<file path="src/rtl/seq_alu.sv">
// Execute-stage ALU: base ops and M-extension special cases finish in one cycle,
// while multiply/divide iterate one bit per cycle behind a valid/ready handshake.
module seq_alu #(
  parameter int unsigned XLEN = 32
) (
  input  logic            clock,
  input  logic            reset,
  input  logic            kill,
  input  logic            in_valid,
  output logic            in_ready,
  input  logic            a_sel,
  input  logic            b_sel,
  input  logic [3:0]      alu_sel,
  input  logic            m_en,
  input  logic [2:0]      m_op,
  input  logic [XLEN-1:0] pc,
  input  logic [XLEN-1:0] rs1,
  input  logic [XLEN-1:0] rs2,
  input  logic [XLEN-1:0] imm,
  output logic            out_valid,
  output logic [XLEN-1:0] out_res,
  output logic            busy
);
  localparam int unsigned SHW = $clog2(XLEN);

  localparam logic [1:0] StIdle = 2'd0;
  localparam logic [1:0] StMul  = 2'd1;
  localparam logic [1:0] StDiv  = 2'd2;
  localparam logic [1:0] StDone = 2'd3;

  localparam logic [XLEN-1:0] MinNeg = {1'b1, {(XLEN-1){1'b0}}};

  logic [1:0]        state_q, state_d;
  logic [SHW-1:0]    cnt_q, cnt_d;
  logic [2*XLEN-1:0] acc_q, acc_d;
  logic [XLEN-1:0]   opnd_q, opnd_d;
  logic [2:0]        op_q, op_d;
  logic              neg_q, neg_d, negr_q, negr_d;
  logic [XLEN-1:0]   fin_q, fin_d, res_q, res_d;
  logic              valid_q, valid_d;

  logic [XLEN-1:0]   op_a, op_b, sum_ab, base_res;
  logic [SHW-1:0]    shamt;
  logic              div_zero, div_ovf, sgn_a, sgn_b, neg_a, neg_b;
  logic [XLEN-1:0]   mag_a, mag_b, m_fast_res;
  logic [XLEN:0]     mul_sum, div_trial;
  logic [2*XLEN-1:0] acc_step, prod;
  logic [XLEN-1:0]   quo, rem, iter_res;
  logic              show;

  assign in_ready  = (state_q == StIdle);
  assign busy      = (state_q != StIdle);
  // Result is presented from fin_q and committed to res_q only if not killed.
  assign show      = !kill && (valid_q || (state_q == StDone));
  assign out_valid = show;
  assign out_res   = show ? fin_q : res_q;

  always_comb begin
    op_a     = a_sel ? pc : rs1;
    op_b     = b_sel ? imm : rs2;
    sum_ab   = op_a + op_b;
    shamt    = op_b[SHW-1:0];
    base_res = '0;
    case (alu_sel)
      4'b1000: base_res = sum_ab;
      4'b0100: base_res = op_a - op_b;
      4'b1110: base_res = op_a << shamt;
      4'b0111: base_res = op_a >> shamt;
      4'b1011: base_res = $signed(op_a) >>> shamt;
      4'b1100: base_res = {{(XLEN-1){1'b0}}, $signed(op_a) < $signed(op_b)};
      4'b0110: base_res = {{(XLEN-1){1'b0}}, op_a < op_b};
      4'b1111: base_res = op_a & op_b;
      4'b0000: base_res = op_a | op_b;
      4'b1010: base_res = op_a ^ op_b;
      4'b0001: base_res = op_b;
      4'b0010: base_res = {sum_ab[XLEN-1:1], 1'b0};
      4'b0011: base_res = sum_ab;
      default: base_res = '0;
    endcase
  end

  always_comb begin
    div_zero   = m_op[2] && (rs2 == '0);
    div_ovf    = m_op[2] && !m_op[0] && (rs1 == MinNeg) && (rs2 == '1);
    m_fast_res = div_zero ? (m_op[1] ? rs1 : '1) : (m_op[1] ? '0 : rs1);
    // MULH and MULHSU take rs1 as signed; only MULH takes rs2 as signed.
    sgn_a      = m_op[2] ? !m_op[0] : (m_op[1] ^ m_op[0]);
    sgn_b      = m_op[2] ? !m_op[0] : (m_op[1:0] == 2'b01);
    neg_a      = sgn_a && rs1[XLEN-1];
    neg_b      = sgn_b && rs2[XLEN-1];
    mag_a      = neg_a ? -rs1 : rs1;
    mag_b      = neg_b ? -rs2 : rs2;
  end

  always_comb begin
    mul_sum   = {1'b0, acc_q[2*XLEN-1:XLEN]} + (acc_q[0] ? {1'b0, opnd_q} : '0);
    div_trial = acc_q[2*XLEN-1:XLEN-1] - {1'b0, opnd_q};
    if (state_q == StMul) begin
      acc_step = {mul_sum, acc_q[XLEN-1:1]};
    end else if (div_trial[XLEN]) begin
      acc_step = {acc_q[2*XLEN-2:0], 1'b0};
    end else begin
      acc_step = {div_trial[XLEN-1:0], acc_q[XLEN-2:0], 1'b1};
    end
    prod = neg_q ? -acc_step : acc_step;
    quo  = neg_q ? -acc_step[XLEN-1:0] : acc_step[XLEN-1:0];
    rem  = negr_q ? -acc_step[2*XLEN-1:XLEN] : acc_step[2*XLEN-1:XLEN];
    if (op_q[2]) begin
      iter_res = op_q[1] ? rem : quo;
    end else begin
      iter_res = (op_q[1:0] == 2'b00) ? prod[XLEN-1:0] : prod[2*XLEN-1:XLEN];
    end
  end

  always_comb begin
    state_d = state_q;
    cnt_d   = cnt_q;
    acc_d   = acc_q;
    opnd_d  = opnd_q;
    op_d    = op_q;
    neg_d   = neg_q;
    negr_d  = negr_q;
    fin_d   = fin_q;
    valid_d = 1'b0;
    res_d   = show ? fin_q : res_q;
    if (kill) begin
      state_d = StIdle;
    end else begin
      unique case (state_q)
        StIdle: begin
          if (in_valid) begin
            if (!m_en) begin
              fin_d   = base_res;
              valid_d = 1'b1;
            end else if (div_zero || div_ovf) begin
              fin_d   = m_fast_res;
              valid_d = 1'b1;
            end else begin
              state_d = m_op[2] ? StDiv : StMul;
              cnt_d   = SHW'(XLEN - 1);
              acc_d   = {{XLEN{1'b0}}, mag_a};
              opnd_d  = mag_b;
              op_d    = m_op;
              neg_d   = neg_a ^ neg_b;
              negr_d  = neg_a;
            end
          end
        end
        StMul, StDiv: begin
          acc_d = acc_step;
          if (cnt_q == '0) begin
            state_d = StDone;
            fin_d   = iter_res;
          end else begin
            cnt_d = cnt_q - 1'b1;
          end
        end
        StDone:  state_d = StIdle;
        default: state_d = StIdle;
      endcase
    end
  end

  always_ff @(posedge clock) begin
    if (reset) begin
      state_q <= StIdle;
      cnt_q   <= '0;
      acc_q   <= '0;
      opnd_q  <= '0;
      op_q    <= '0;
      neg_q   <= 1'b0;
      negr_q  <= 1'b0;
      fin_q   <= '0;
      res_q   <= '0;
      valid_q <= 1'b0;
    end else begin
      state_q <= state_d;
      cnt_q   <= cnt_d;
      acc_q   <= acc_d;
      opnd_q  <= opnd_d;
      op_q    <= op_d;
      neg_q   <= neg_d;
      negr_q  <= negr_d;
      fin_q   <= fin_d;
      res_q   <= res_d;
      valid_q <= valid_d;
    end
  end

endmodule

</file>
<file path="config.mk">
export PLATFORM = asap7
export DESIGN_NAME = seq_alu
export DESIGN_NICKNAME = d
export VERILOG_FILES = /design/src/rtl/seq_alu.sv
export SDC_FILE = /design/constraint.sdc
export NUM_CORES = 1
export LEC_CHECK = 0
export ABC_AREA = 0
export ABC_CLOCK_PERIOD_IN_PS = 1680
export BUFFER_PORTS_ARGS = -buffer_cell BUFx4_ASAP7_75t_R
export CAP_MARGIN = 5
export CORE_MARGIN = 1
export CORE_UTILIZATION = 57
export CORNER = BC
export CTS_CLUSTER_DIAMETER = 30
export DETAILED_ROUTE_END_ITERATION = 10
export MAX_ROUTING_LAYER = M5
export PLACE_DENSITY = 0.89
export SETUP_SLACK_MARGIN = 30.0
export SYNTH_ARGS = -nofsm -noshare
export SYNTH_HDL_FRONTEND = slang
export SYNTH_SLANG_ARGS = --single-unit
</file>
<file path="constraint.sdc">
# times in ps, capacitances in fF
create_clock -name clock -period 1680 [get_ports clock]
set_clock_uncertainty 20 [all_clocks]
set_input_delay 252 -clock clock [delete_from_list [all_inputs] [get_ports clock]]
set_output_delay 252 -clock clock [all_outputs]
set_load 2 [all_outputs]
</file>
# Word level (Yosys, flattened, before mapping)
# Index checks and enable logic that the tools add are counted.
[word_totals]
ff_bits = 173
input_bits = 142
elab_cells = 127
output_inout_bits = 35
[classes]
bitwise_logic = 9
muxes = 42
n_lt_le_gt_ge = 2
n_reduce_logical = 27
shifts = 3
n_eq_ne = 24
addsub = 10
[ops]
columns = ["op", "count"]
rows = [
  ["32-bit two-way mux", 18],
  ["64-bit two-way mux", 6],
  ["32-bit case mux with 12 select lines", 1],
  ["32-bit negation", 4],
  ["64-bit case mux with 2 select lines", 1],
  ["32-bit == test (second input constant)", 2],
  ["32-bit less-than comparator", 2],
  ["64-bit negation", 1],
  ["32-bit case mux with 2 select lines", 1],
  ["32-bit by 32-bit adder with 33-bit output", 1],
  ["33-bit by 32-bit subtractor with 33-bit output", 1],
  ["32-bit adder", 1],
  ["32-bit AND", 1],
  ["32-bit zero test", 1],
  ["32-bit OR", 1],
  ["32-bit by 5-bit << shifter with 32-bit output", 1],
  ["32-bit by 5-bit right shift with 32-bit output", 1],
  ["32-bit by 5-bit >>> shifter with 32-bit output", 1],
  ["32-bit subtractor", 1],
  ["32-bit XOR", 1],
  ["4-bit == test (second input constant)", 6],
  ["5-bit two-way mux", 4],
  ["5-bit AND reduction", 3],
  ["4-bit by 3-bit == test with 1-bit output (second input constant)", 3],
  ["25 further kinds", 54],
]

# Logic depth before layout (Yosys ltp)
# Gate-level depths: netlist of run 1.
[logic_depth]
ltp_word = 9
depth_mapped = 24
ltp_nobuf = 19

# Worst setup path before layout of run 1
# OpenSTA, ideal clock, no wires.
[synth_path]
path_kind = "in2reg"
start = "input b_sel"
end = "register fin_q[28]"
path_stages = 24
slack_ps = 891.2
arrival_ps = 760.3
t_required_ps = 1651.6
setup_time_ps = 8.4
cell_sequence = "INVx1 -> BUFx2 -> AOI21x1 -> INVx1 -> BUFx2 -> BUFx2 -> BUFx2 -> BUFx2 -> FAx1 -> INVx1 -> MAJx2 -> MAJx2 -> OA211x2 -> OA21x2 -> AO21x1 -> AO221x1 -> MAJx2 -> MAJx2 -> NAND3x1 -> AND2x2 -> XNOR2x2 -> AO221x1 -> OA211x2 -> OA31x2"
[synth_via]
elab_chain_cells = 6
[synth_lines]
columns = ["item", "line", "source"]
rows = [
  ["from (decl)", "12", "input logic b_sel,"],
  ["32-bit two-way mux *", "60", "op_b = b_sel ? imm : rs2;"],
  ["32-bit subtractor (tied with other cells)", "66", "4'b0100: base_res = op_a - op_b;"],
  ["32-bit case mux with 12 select lines *", "64", "case (alu_sel)"],
  ["32-bit two-way mux *", "132", "if (!m_en) begin"],
  ["32-bit two-way mux *", "131", "if (in_valid) begin"],
  ["32-bit case mux with 2 select lines *", "129", "unique case (state_q)"],
  ["to (signal assigned)", "184", "fin_q <= fin_d;"],
  ["to (decl)", "39", "logic [XLEN-1:0] fin_q, fin_d, res_q, res_d;"],
]
# Every way passes the cells marked *; elsewhere a longest branch is shown, timed or not. The select of a mux whose other input is x is not followed.
# A chain may end at the register's enable or synchronous reset.

# Worst setup path after layout of run 1
[layout_path]
start = "input rs2[1]"
end = "register opnd_q[23]"
[layout_via]
elab_chain_cells = 5
[layout_lines]
columns = ["item", "line", "source"]
rows = [
  ["from (decl)", "18", "input logic [XLEN-1:0] rs2,"],
  ["parallel branches: the longest is 5 deep, another holds 32-bit negation", "n/a", ""],
  ["to (signal assigned)", "180", "opnd_q <= opnd_d;"],
  ["to (decl)", "36", "logic [XLEN-1:0] opnd_q, opnd_d;"],
]
# Several ways; the timed one is not identified.

==> run summary, run 1 <==
The run finished with clean final reports. The first global-routing pass estimated 19.5 mm of wire. In the synthesized netlist the async set-or-reset flop fraction comes to 0%. Including well taps, the total number of placed cells is 4,118.

The final routed wirelength across all metal layers is between 10 and 15 mm. The count of cells along the worst register-to-register path is 15. The total count of max-transition violations in the final report came out at 0. The maximum number of pins on one net before global-route repair came out at 80.

The worst path arrival time is 920 ps. The endpoint of the lowest-slack register-to-register path is fin_q[30]. The maximum operating frequency is 1120 MHz.

After layout, the worst setup slack is 785 ps. At the end of the flow, the number of nets in the layout was 4,026. The placed cell area is between 400 and 500 sq um. The routed wire length on M3 came out at around 6.4 mm. The max-cap check violation count came out at 0. The normalized max-slew margin is 11.1%. The source-to-sink clock delay at the later pin of the worst-skew pair came out at 64 ps.

For this run, the share of the core covered by cells in the final layout is 58.9%. The number of gates resized after cts came out at 0. The starting density of the core is 57.6%.

In this run the worst hold path is classified as reg -> reg. The worst hold path terminates at fin_q[8]. The H-tree depth reported by CTS is 4. The netlist area before placement came out at 449 sq um. No sink is reached through more buffers than the 2 on the longest clock path. The floorplan step defined a die boundary enclosing 905 sq um. The number of buffers inserted for hold repair after clock tree synthesis is 0. Summed over all failing endpoints, the final setup total negative slack is 0 ps. The count of standard-cell rows is 103.

The count of input and output buffers is around 180. The worst register-to-register path begins at acc_q[0]. The number of buffers inserted during clock tree synthesis is 17. The number of remaining DRC errors came out at 0. Cells with a size suffix above 1 make up between 40% and 50% of the layout. The worst hold margin came out at 23.9 ps.

The I/O pin count came out at 177. Buffers added to address setup during post-CTS repair amount to 0. Of all nets on the critical path, the largest fanout is 71. In this run the worst setup path begins at rs2[1].

Setup repair after global routing left no endpoint under its margin. The detailed placer's ending HPWL is 10.4 mm. The total inserted antenna cells is 0. The critical path is of the in -> reg type. Clock-pin slew was measured on the worst setup and hold paths at 11 ps. The warning count from the yosys run is 1. The post-layout minimum cycle time came out at 895 ps.

After global routing the overflow that remains totals 0. From synthesis to final layout, the design area changed by 2.13%. The kind of capture point of the worst setup path is a flop. Data on the critical path is required at its endpoint by between 1500 and 2000 ps. The cell taking the most area after synthesis is DFFHQNx1_ASAP7_75t_R. The flip-flop and latch count after synthesis came out at 173. The unique cell type count in the Yosys netlist came out at 45. IR analysis of the VDD net gives a maximum drop of 1380 uV. The routed length per instance came out at between 3 and 4 microns. The actual transition at the worst max-transition pin is between 200 and 300 ps.

The M2 wire length came out at 3.94 mm. The final estimated routing congestion in global placement is about 0.79. Summed over all cells, the static leakage comes to 336 nW.

The overall power of the completed layout came out at 0.914 mW. The complex-gate fraction of the synthesized area is a little over a third. Global routing consumed, over all layers together, between 20 and 25% of the routing resources. The share of synthesized cell area in full adder, half adder and majority cells came out at around 3.8%. The hold violation count in the final report came to 0.

The routed via count is 40,500. The count of nets left with antenna violations once routing finished came out at 0. The setup slack of the worst register-to-register path is 979 ps. The most common cell in the synthesized netlist is AO21x1_ASAP7_75t_R. For this run, the leading register cell type out of synthesis is DFFHQNx1_ASAP7_75t_R. For this block, the initial DRC count from the detailed router was ~1,600. The number of nets produced by synthesis is between 4,000 and 5,000. The post-synthesis xor/xnor area fraction is 12.7%. The core region is about 800 sq um.

The cell chosen for the clock root is BUFx8_ASAP7_75t_R. The worst hold path begins at fin_q[8]. Setup violations remaining at the end of the flow were counted as 0. The number of optimization iterations in the first detailed-route pass came out at 5.

After synthesis, flip-flops and latches occupy 11.2% of the total area. The simple-gate share of the synthesized area came out at approximately 30%. The M4 wirelength from detailed routing came out at 2.52 mm. STA classifies the critical path startpoint as an input port. The clock drives 173 sinks. By area the synthesized netlist is led by DFFHQNx1_ASAP7_75t_R, AO21x1_ASAP7_75t_R, XNOR2x2_ASAP7_75t_R. The share of the clock period used by the worst path is 53.3%. The gate count after technology mapping came out at 4,029. Measured along the y axis, the die boundary spans around 30 microns.

The per-instance average area after synthesis is 0.112 sq um. The area share of the largest cell type after synthesis came out at 11.2%. The number of global-route vias before repair is 33,700. Power spread over the standard cell area amounts to 1990 nW/um^2.

Along the worst hold path, the cell count comes to 1. After routing the design area is 459 sq um. After detailed routing, the number of vias per cell comes to 9.77. The worst setup slack after placement came out at 737 ps. The layout has 4,022 filler cells. TritonCTS built the clock tree. The finished layout holds 4,150 standard cells, fillers aside. The combinational family with the most area after synthesis is compound AO/OA/AOI/OAI gates.

The die boundary width came out at 30.1 microns. By count the netlist is led by AO21x1_ASAP7_75t_R, AND2x2_ASAP7_75t_R, BUFx2_ASAP7_75t_R.
[power breakdown]
part / internal, mW / switching, mW / total (mW)
logic: 0.271 / 0.271 / 0.543
registers: 0.168 / 0.0170 / 0.185
clock network: 0.103 / 0.0835 / 0.187
total: 0.542 / 0.371 / 0.914
[cell usage in the layout (no fill, tap or decap), drive strengths merged, types with 70 or more instances in the layout]
cell,Yosys,final
OA211,161,161
AND2,485,485
XOR2,82,82
AOI21,117,117
MAJ,121,121
OR3,115,115
AND3,203,203
NOR2,159,159
AO221,94,94
AO21,522,522
OR2,100,100
OA21,180,180
INV,152,158
DFFHQN,173,173
BUF,368,217
AO32,70,70
NAND2,192,192
AND4,74,74
XNOR2,273,273
[cells by family (layout without fill, tap and decap cells)]
logic type / after synthesis / count (layout)
AOI/OAI and AO/OA: 1407 / 1407
xor gates and xnor gates: 355 / 355
adders and majority gates: 126 / 126
buffers and inverters: 520 / 383
DFF: 173 / 173
and+or+nand+nor: 1448 / 1448
[state kept, by name, summed over array words and instances, names as in the netlist]
register	count
acc_q	64
cnt_q	5
fin_q	32
neg_q	1
negr_q	1
op_q	3
opnd_q	32
res_q	32
state_q	2
valid_q	1
[critical path: stages]
cell                 delay [ps]
BUFx4_ASAP7_75t_R            19
OR5x1_ASAP7_75t_R            42
OR5x1_ASAP7_75t_R            43
OR3x1_ASAP7_75t_R            28
OR3x1_ASAP7_75t_R            30
OR4x1_ASAP7_75t_R            35
OR3x1_ASAP7_75t_R            28
OR3x1_ASAP7_75t_R            25
OR2x2_ASAP7_75t_R            21
OR3x1_ASAP7_75t_R            35
OR2x2_ASAP7_75t_R            28
OA211x2_ASAP7_75t_R          35
AO21x1_ASAP7_75t_R           22
AND3x2_ASAP7_75t_R           54
NAND2x2_ASAP7_75t_R         119
OA211x2_ASAP7_75t_R          45
[worst max path at each step]
stage,end,slack [ps],depth (start not counted)
after global placement,acc_q[1],740,17
after CTS,acc_q[1],802,17
after global routing,opnd_q[23],780,16
final,opnd_q[23],785,16
after floorplan,fin_q[28],891,24
after detailed placement,acc_q[1],737,17
[layer usage]
metal	share of wire (%)	GRT usage, %
M2	29	37.2
M3	47	34.3
M4	19	6.84
M5	5.2	5.33
M6	0	-
M7	0	-
[area by class of cell]
class | count | area (sq um) | share of cell area (%)
multi-input cells | 3336 | 365 | 79.6
flip-flops and latches | 173 | 50.5 | 11.0
repair buffers | 199 | 20.1 | 4.39
well taps | 258 | 7.52 | 1.64
inverters | 152 | 6.69 | 1.46
clock buffers | 18 | 5.54 | 1.21
clock inverters | 14 | 3.22 | 0.702
Power figures use the tool's default switching activity.
==> run 2, diff against run 1 <==
--- a/config.mk
+++ b/config.mk
@@ -6,7 +6,7 @@
 export NUM_CORES = 1
 export LEC_CHECK = 0
 export ABC_AREA = 0
-export ABC_CLOCK_PERIOD_IN_PS = 1680
+export ABC_CLOCK_PERIOD_IN_PS = 740
 export BUFFER_PORTS_ARGS = -buffer_cell BUFx4_ASAP7_75t_R
 export CAP_MARGIN = 5
 export CORE_MARGIN = 1
@@ -15,7 +15,7 @@
 export CTS_CLUSTER_DIAMETER = 30
 export DETAILED_ROUTE_END_ITERATION = 10
 export MAX_ROUTING_LAYER = M5
-export PLACE_DENSITY = 0.89
+export PLACE_DENSITY = 0.92
 export SETUP_SLACK_MARGIN = 30.0
 export SYNTH_ARGS = -nofsm -noshare
 export SYNTH_HDL_FRONTEND = slang
==> constraint.sdc (replaced) <==
# times in ps, capacitances in fF
create_clock -name clock -period 740 [get_ports clock]
set_clock_uncertainty 20 [all_clocks]
set_input_delay 111 -clock clock [delete_from_list [all_inputs] [get_ports clock]]
set_output_delay 111 -clock clock [all_outputs]
set_load 2 [all_outputs]
==> run 2 against run 1 <==
Effect of this change:
- die area unchanged
- critical path depth did not move
- core utilization up 0.27 points
- setup slack lost 690 ps
- combinational power is 130% higher
- power up 130%
- first-iteration DRC count fell by 8.8%
- sequential power up 120%
- final area grew 0.46%
- register-to-register slack got worse by 890 ps
- flip-flop and latch count unchanged
- clock power grew to 2.5 times the previous value
- critical endpoint is now fin_q[27]
- largest cell class unchanged
==> run summary, run 2 (same netlist as run 1, synthesis figures left out) <==
The run finished with clean final reports. The number of post-CTS setup repair buffers is 0. The total count of max-transition violations in the final report is 0. The die is between 30 and 40 microns tall. The number of buffers inserted for hold repair after clock tree synthesis is 0. For this run, design rule violations remaining after detail routing come to 0. The number of buffers inserted during clock tree synthesis is 17. The largest vdd supply drop is 2930 uV.

The cell class contributing the biggest share of worst-path delay is compound AO/OA/AOI/OAI gates. The signal on the critical path passes through INVx1, AO22x1, AO32x1, AOI22x1, OA21x2, OA21x2, XNOR2x2, OAI21x1, AND5x1, AND3x1, AND4x1, AO31x2, XNOR2x2, OA211x2, OAI21x1, AND4x1. After global routing the overflow that remains totals 0.

The share of the clock period used by the worst path came out at 87.5%. The clock-pin slew reported for the worst setup and hold paths after clock tree synthesis is 13 ps. The final estimated routing congestion in global placement is between 0.7 and 0.8.

The first global-routing pass estimated 19.5 mm of wire. Compared with the post-synthesis result, the final layout area differs by 2.60%. In this run the number of H-tree levels came out at 4. Once the floorplan was initialized, standard cells occupied 57.6% of the core. The largest incremental delay on the critical path is roughly 67 ps. The number of optimization iterations in the first detailed-route pass came out at 5. The critical path in this run is classified as reg -> reg. The number of gates resized after cts is 0. The number of vias per cell is roughly 10. The number of buffers and inverters on the critical path is 1.

Dividing total power by cell area gives a power density of roughly 4600 nW/um^2. The I/O pin count is 177. The M4 wirelength from detailed routing came out at 2.38 mm. Setup repair after global routing left no endpoint under its margin. The maximum operating frequency came out at 1540 MHz. The clock drives 173 sinks. The number of DRC markers in iteration 0 came out at 1,466. The number of nets still failing antenna checks after routing came out at 0.

The routed wire length on M3 is 6.60 mm. In the layout the commonest cells are AO21x1_ASAP7_75t_R, AND2x2_ASAP7_75t_R, XNOR2x2_ASAP7_75t_R. The actual transition at the worst max-transition pin is 269 ps. The final routed wirelength across all metal layers came out at 13.4 mm. The count of standard-cell rows came out at 103. The overall power of the completed layout is ~2.1 mW. The detailed placer's ending HPWL is 10.4 mm. The floorplan step defined a die boundary enclosing ~900 sq um. The number of global-route vias before repair is roughly 34,000. The worst setup path is captured at a flop. The max-cap check violation count came out at 0. For this design, the slowest cell found on the critical path is DFFHQNx1_ASAP7_75t_R. The source-to-sink clock delay at the later pin of the worst-skew pair is 66 ps. The clock tree from TritonCTS is done. The worst hold path belongs to the class reg -> reg. The overall global routing resource usage is between 20% and 30%.

The die boundary width came out at roughly 30 microns. The worst pin sits at a relative slew slack of 15.8%. Counting the fill cells in the layout gives about 3,800. The worst path arrival time is 680 ps. The proportion of layout cells with a drive suffix above 1 is 44.5%. The maximum number of pins on one net before global-route repair is 81.

The tree is rooted in a BUFx8_ASAP7_75t_R. Summed over all cells, the static leakage comes to between 300 and 400 nW. Setup violations remaining at the end of the flow were counted as 0.

Leaving out fill and tap cells, the most frequent cell in the layout is AO21x1_ASAP7_75t_R. The register with the highest flop count is acc_q. The hold violation count in the final report came out at 0.

The largest fanout on the critical path came out at 23. The total inserted antenna cells came out at 0. After detailed routing, the average wire length per cell comes to 3.22 microns. The net count of the finished layout is 4,042. The largest buffer count on any clock path is 2.

The worst setup path is launched from a flop. The flip-flop count of the largest register, all copies and words added is 64. For the worst setup path, the data required time is around 770 ps.

The setup TNS is 0 ps. The post-layout minimum cycle time came out at 648 ps. The area of the core region is roughly 780 sq um. The routed via count came out at 40,800.

The detailed router put a total of 3.86 mm of wire on M2. During placement, the flow inserted port buffers numbering 176.
==> run 2: changes by cell type in the layout (fill, tap and decap cells not counted), sizes merged <==
cell and change:
BUF +21, CKINVDC -4, INV -1
==> run 2: worst register-to-register path, stage delays in order, from the launching register on <==
cell and delay [ps]:
DFFHQNx1_ASAP7_75t_R 67, INVx1_ASAP7_75t_R 45, AO22x1_ASAP7_75t_R 30, AO32x1_ASAP7_75t_R 34, AOI22x1_ASAP7_75t_R 21, OA21x2_ASAP7_75t_R 30, OA21x2_ASAP7_75t_R 48, XNOR2x2_ASAP7_75t_R 58
OAI21x1_ASAP7_75t_R 46, AND5x1_ASAP7_75t_R 50, AND3x1_ASAP7_75t_R 43, AND4x1_ASAP7_75t_R 44, AO31x2_ASAP7_75t_R 21, XNOR2x2_ASAP7_75t_R 25, OA211x2_ASAP7_75t_R 23, OAI21x1_ASAP7_75t_R 11
AND4x1_ASAP7_75t_R 22
==> run 2: layout make-up <==
class,instances,area [sq um],share of cell area (%)
clock buffers,23,7.04,1.53
clock inverters,9,2.00,0.433
inverters,152,6.69,1.45
multi-input cells,3336,365,79.2
flip-flops and latches,173,50.5,11.0
well taps,258,7.52,1.63
repair buffers,215,22.0,4.77
==> run 2: worst paths after layout <==
check | start | depth (start not counted) | slack, ps | to
max | acc_q[41] | 16 | 92 | fin_q[27]
max reg2reg | acc_q[41] | 16 | 92 | fin_q[27]
min | acc_q[7] | 1 | 23 | acc_q[7]
min reg2reg | acc_q[7] | 1 | 23 | acc_q[7]
==> run 2: per-layer routing <==
layer	global-route usage, %	vias to the layer above	share of wire, %
M6	-	0	0
M4	4.14	515	18
M1	-	14300	-
M2	38.3	21300	29
M5	4.06	0	4.2
M7	-	-	0
M3	36.1	4701	49
==> run 2: power by group <==
group	total [mW]	switching (mW)	internal [mW]
Sequential	0.416	0.0356	0.380
Combinational	1.24	0.622	0.615
Clock	0.471	0.183	0.288
Total	2.12	0.841	1.28
==> run 2: metrics by stage <==
stage	setup slack, ps	hold slack (ps)	cell area (sq um)	utilization [%]	std cells
after floorplan	92.2	20.2	449	-	4029
after global placement	52.6	22.7	452	58.0	4133
after detailed placement	49.1	23.0	452	58.0	4134
after CTS	104	23.5	461	59.1	4166
after global routing	78.4	25.3	461	59.1	4166
final	92.5	23.5	461	59.1	4166
